$ cat config.mk
export PLATFORM = ihp-sg13g2
export DESIGN_NAME = gpc2311_5_bist
export DESIGN_NICKNAME = d
export VERILOG_FILES = /design/src/rtl/gpc2311_5_bist.sv
export SDC_FILE = /design/constraint.sdc
export NUM_CORES = 1
export LEC_CHECK = 0
export BUFFER_PORTS_ARGS = -buffer_cell sg13g2_buf_4
export CORE_MARGIN = 20
export CORE_UTILIZATION = 40
export CTS_BUF_LIST = sg13g2_buf_8
export DETAILED_ROUTE_END_ITERATION = 8
export GPL_TIMING_DRIVEN = 0
export PLACE_DENSITY = 0.68
export SLEW_MARGIN = 10
export SYNTH_ARGS = -nofsm -noshare
export SYNTH_HDL_FRONTEND = slang
export SYNTH_SLANG_ARGS = --single-unit
$ cat constraint.sdc
create_clock -name clk -period 1.6 [get_ports clk]
set_input_delay 0.24 -clock clk [delete_from_list [all_inputs] [get_ports clk]]
set_output_delay 0.24 -clock clk [all_outputs]
set_load 0.1 [all_outputs]
$ cat src/rtl/gpc2311_5_bist.sv
// rtl/gpc2311_5_bist.sv - exhaustive BIST sweep for a gpc2311_5 counter (all 128 vectors, weighted-sum check)
// Optional: define GPC_BIST_STOP_ON_FAIL_EN to end the sweep at the first mismatch.
module gpc2311_5_bist #(
  parameter int SETTLE = 1,
  parameter int ERR_W  = 8
) (
  input  logic             clk,
  input  logic             rst,
  input  logic             start,
  output logic             src0,
  output logic             src1,
  output logic [2:0]       src2,
  output logic [1:0]       src3,
  input  logic [4:0]       dst,
  output logic             busy,
  output logic             done,
  output logic             pass,
  output logic [ERR_W-1:0] err_count,
  output logic [6:0]       fail_vec,
  output logic [4:0]       fail_dst
);

  typedef enum logic [1:0] {IDLE, WAIT, CHECK, DONE} state_t;

  localparam int CW = (SETTLE > 1) ? $clog2(SETTLE) : 1;
  localparam logic [CW-1:0] RELOAD = CW'(SETTLE - 1);

  state_t          state;
  state_t          state_nx;
  logic [6:0]      vec;
  logic [CW-1:0]   settle;
  logic [1:0]      w4;
  logic [1:0]      w8;
  logic [4:0]      exp_sum;
  logic            mismatch;
  logic            stop_now;
  logic            start_ok;
  logic            last_vec;

  // src outputs come straight off the vector register so the counter sees no glitches
  assign src0 = vec[0];
  assign src1 = vec[1];
  assign src2 = vec[4:2];
  assign src3 = vec[6:5];

  assign w4       = {1'b0, vec[2]} + {1'b0, vec[3]} + {1'b0, vec[4]};
  assign w8       = {1'b0, vec[5]} + {1'b0, vec[6]};
  assign exp_sum  = {4'b0, vec[0]} + {3'b0, vec[1], 1'b0} + {1'b0, w4, 2'b0} + {w8, 3'b0};
  assign mismatch = (state == CHECK) && (dst != exp_sum);
  assign start_ok = start && ((state == IDLE) || (state == DONE));
  assign last_vec = (vec == 7'h7f);

`ifdef GPC_BIST_STOP_ON_FAIL_EN
  assign stop_now = mismatch;
`else
  assign stop_now = 1'b0;
`endif

  always_ff @(posedge clk or posedge rst) begin
    if (rst) state <= IDLE;
    else     state <= state_nx;
  end

  always_comb begin
    state_nx = state;
    case (state)
      IDLE, DONE: if (start) state_nx = WAIT;
      WAIT:       if (settle == '0) state_nx = CHECK;
      CHECK:      state_nx = (last_vec || stop_now) ? DONE : WAIT;
      default:    state_nx = IDLE;
    endcase
  end

  always_comb begin
    busy = (state == WAIT) || (state == CHECK);
    done = (state == DONE);
  end

  always_ff @(posedge clk or posedge rst) begin
    if (rst) begin
      vec       <= '0;
      settle    <= '0;
      err_count <= '0;
      fail_vec  <= '0;
      fail_dst  <= '0;
      pass      <= 1'b0;
    end else if (start_ok) begin
      vec       <= '0;
      settle    <= RELOAD;
      err_count <= '0;
      fail_vec  <= '0;
      fail_dst  <= '0;
      pass      <= 1'b0;
    end else begin
      case (state)
        WAIT: if (settle != '0) settle <= settle - CW'(1);
        CHECK: begin
          if (mismatch) begin
            if (err_count != '1) err_count <= err_count + ERR_W'(1);
            // first-fail capture keys off the pre-increment zero, so saturation never re-arms it
            if (err_count == '0) begin
              fail_vec <= vec;
              fail_dst <= dst;
            end
          end
          if (last_vec || stop_now) begin
            pass <= (err_count == '0) && !mismatch;
          end else begin
            vec    <= vec + 7'd1;
            settle <= RELOAD;
          end
        end
        default: ;
      endcase
    end
  end

endmodule
==> reports/metrics.yaml <==
route:
  drt_first_pass_iters: 4
  vias_per_cell: 6.09
  wire_per_inst_um: 24.8
  drc: 0
  vias: 1462
  drt_iter0_drc: 47
  postRouteAntennaNets: 0
  drt_wl_total_um: 5960
setup_path:
  cpPeakStageDelay_ns: 0.21
  arrival_ns: 1.54
  cp-start-kind: "flop"
  cp_common_cell: "buf_8"
  endpoint_kind: "flop"
  cp_cell_sequence: "buf_8 -> buf_2 -> a21o_1 -> o21ai_1 -> xnor2_1 -> nand3_1 -> and4_2 -> buf_8 -> buf_4 -> mux2_1"
  required_ns: 1.65
  cp_slowest_cell: "and4_2"
  crit_type: "reg2reg"
  crit_fanout: 8
  crit_buf_inv: 4
  critical_path.top_delay_family: "buffers and inverters"
timing:
  fin_crit_ns: 1.49
  worstMarginPinSlew_ns: 0.301
  finalSetupViolations: 0
  fin_setup_tns_ns: 0
  drv_slew: 0
  min_period_over_period: 0.929
  rsz0062_at_grt: "no"
  slew_headroom: 0.880
  max_clock_freq_ghz: 0.673
  hold_viol_final: 0
  drv_fanout: 0
  skew_ns: 0.00286
floorplan:
  n_tap_cell: 0
  die-width_um: 128
  initial_utilization: 0.424
  die-area_sq_um: 16300
  die_y_um: 128
  boundaryPins: 38
  rows: 22
  core_area_sq_um: 7220
pwr:
  power_leakage_nw: 230
  vdd_drop_max_mv: 6.42
  power_density_nw_per_um2: 1060
  power_mw: 4.18
cells_and_area:
  n_fill_cell: 413
  stdcell_count: 240
  area_growth_pct: 29.3
  antenna_cells: 0
  utilization: 0.548
  drive_gt1_frac: 0.242
  nNetsFinal: 248
clock_tree:
  clkSinkCount: 30
  path_clk_slew_ns: 0.03
  numCtsBuffers: 9
  clk_latency_ns: 0.17
  cts_root_buf: "buf_8"
  cts_max_path_buffers: 2
  cts_hold_buf: 0
  cts_tree: "built"
  cts_htree_levels: 3
placement:
  dpl.cell_count: 224
  gp_congestion: 0.497
  numPortBuffers: 37
  post-dp-hpwl_um: 4500
synthesis:
  ys.flop_type: "dfrbpq_1"
  syn_nets: 183
  avgSynthCellArea_sq_um: 17.5
  synth_top_cells_by_area: "dfrbpq_1, mux2_1, nor2b_1"
  synth.most_common_cell: "dfrbpq_1"
  synth_cell_types: 25
  synth_seq_area_share: 0.480
  ys_ff_latch: 30
  syn_area_sq_um: 3060
  yosysTopAreaCellShare: 0.480
  synthTopCellsByCount: "dfrbpq_1, nor2b_1, mux2_1, nor2_1"
  synth_top_area_cell: "dfrbpq_1"
  syn_inst: 175
  yosysWarnings: 1
run_status:
  status: "finished clean"
grt:
  grt_pass1_vias: 1503
  grt_pass1_wl_um: 9360
  antenna_found_initial: 0
  grt_overflow: 0
  grt_usage: 0.0534
  grt_max_degree: 9
run:
  drv_cap: 0
worst_hold_path:
  hold_class: "in2reg"
layer usage:
metal / track usage / vias to the layer above / routed length (um)
Metal2: 0.131 / 675 / 2950
Metal1: - / 759 / -
Metal5: 0 / - / 0
Metal4: 0 / 0 / 92
Metal3: 0.0877 / 28 / 2910
cells in the final DEF, fill, tap and decap left out, drive strengths merged:
master  synthesis  routed
buf             8      71
dfrbpq         30      30
nor2b          16      16
nor2           15      15
mux2           15      15
inv             9      11
nand3          11      11
nand2          11      11
xor2            8       8
nand4           8       8
a21oi           6       6
xnor2           6       6
o21ai           5       5
a21o            5       5
nand2b          4       4
nor3            4       4
and3            3       3
or4             3       3
a22oi           2       2
nor4            2       2
and2            2       2
and4            2       2
final cells by class:
type                            instances  area (sq um)  area share
Inverter                                9          49.0      0.0124
Clock buffer                            9           212      0.0536
Sequential cell                        30          1470       0.372
Clock inverter                          2          10.9     0.00275
Buffer                                  8           123      0.0311
Timing Repair Buffer                   54           673       0.170
Multi-Input combinational cell        128          1420       0.359
metrics by stage:
step | cell area [sq um] | hold WS, ns | setup slack [ns]
2_1_floorplan | 3060 | 0.318 | 0.00628
3_3_place_gp | 3600 | 0.304 | 0.187
3_5_place_dp | 3690 | 0.300 | -0.130
4_1_cts | 3920 | 0.267 | 0.00959
5_1_grt | 3960 | 0.262 | 0.00417
6_report | 3960 | 0.272 | 0.114
logic make-up (layout without fill, tap and decap cells):
family / Yosys count / count (layout) / synth area share
compound gates: 18 / 18 / 0.0604
xor+xnor: 14 / 14 / 0.0664
buf+inv: 17 / 82 / 0.0563
flops: 30 / 30 / 0.480
mux: 15 / 15 / 0.0889
simple gates: 81 / 81 / 0.248
sequential cells by signal, indices dropped and copies added (netlist names):
name	count
pass	1
state	2
vec	7
fail_vec	7
err_count	8
fail_dst	5
power breakdown:
| part | switching (mW) | internal [mW] | total, mW |
|---|---|---|---|
| clock network | 0.221 | 0.415 | 0.637 |
| registers | 0.167 | 1.40 | 1.56 |
| logic | 1.28 | 0.703 | 1.98 |
| total | 1.67 | 2.51 | 4.18 |
worst reg2reg max path, stage by stage, from the launching register on:
cell and delay [ns]:
dfrbpq_1 0.20, buf_8 0.08, buf_2 0.12, a21o_1 0.12, o21ai_1 0.06, xnor2_1 0.12, nand3_1 0.09, and4_2 0.21
buf_8 0.08, buf_4 0.12, mux2_1 0.17
timing repair:
item / CTS / global route
pin swaps: 0 / 2
setup endpoints to repair: 8 / 13
endpoints found under the hold margin: 0 / 0
setup buffers: 1 / 4
resized for setup: 2 / 4
final timing paths:
check                       start          end  slack [ns]  cells past startpoint
min in group asynchronous     rst  fail_vec[6]        0.56                      3
max                        vec[3]  fail_dst[2]        0.11                     10
min reg2reg                  pass         pass        0.31                      2
max in group asynchronous     rst  fail_vec[2]        0.73                      4
min                        dst[3]  fail_dst[3]        0.27                      2
max reg2reg                vec[3]  fail_dst[2]        0.11                     10
No activity file was read; power rests on OpenSTA's default activity.
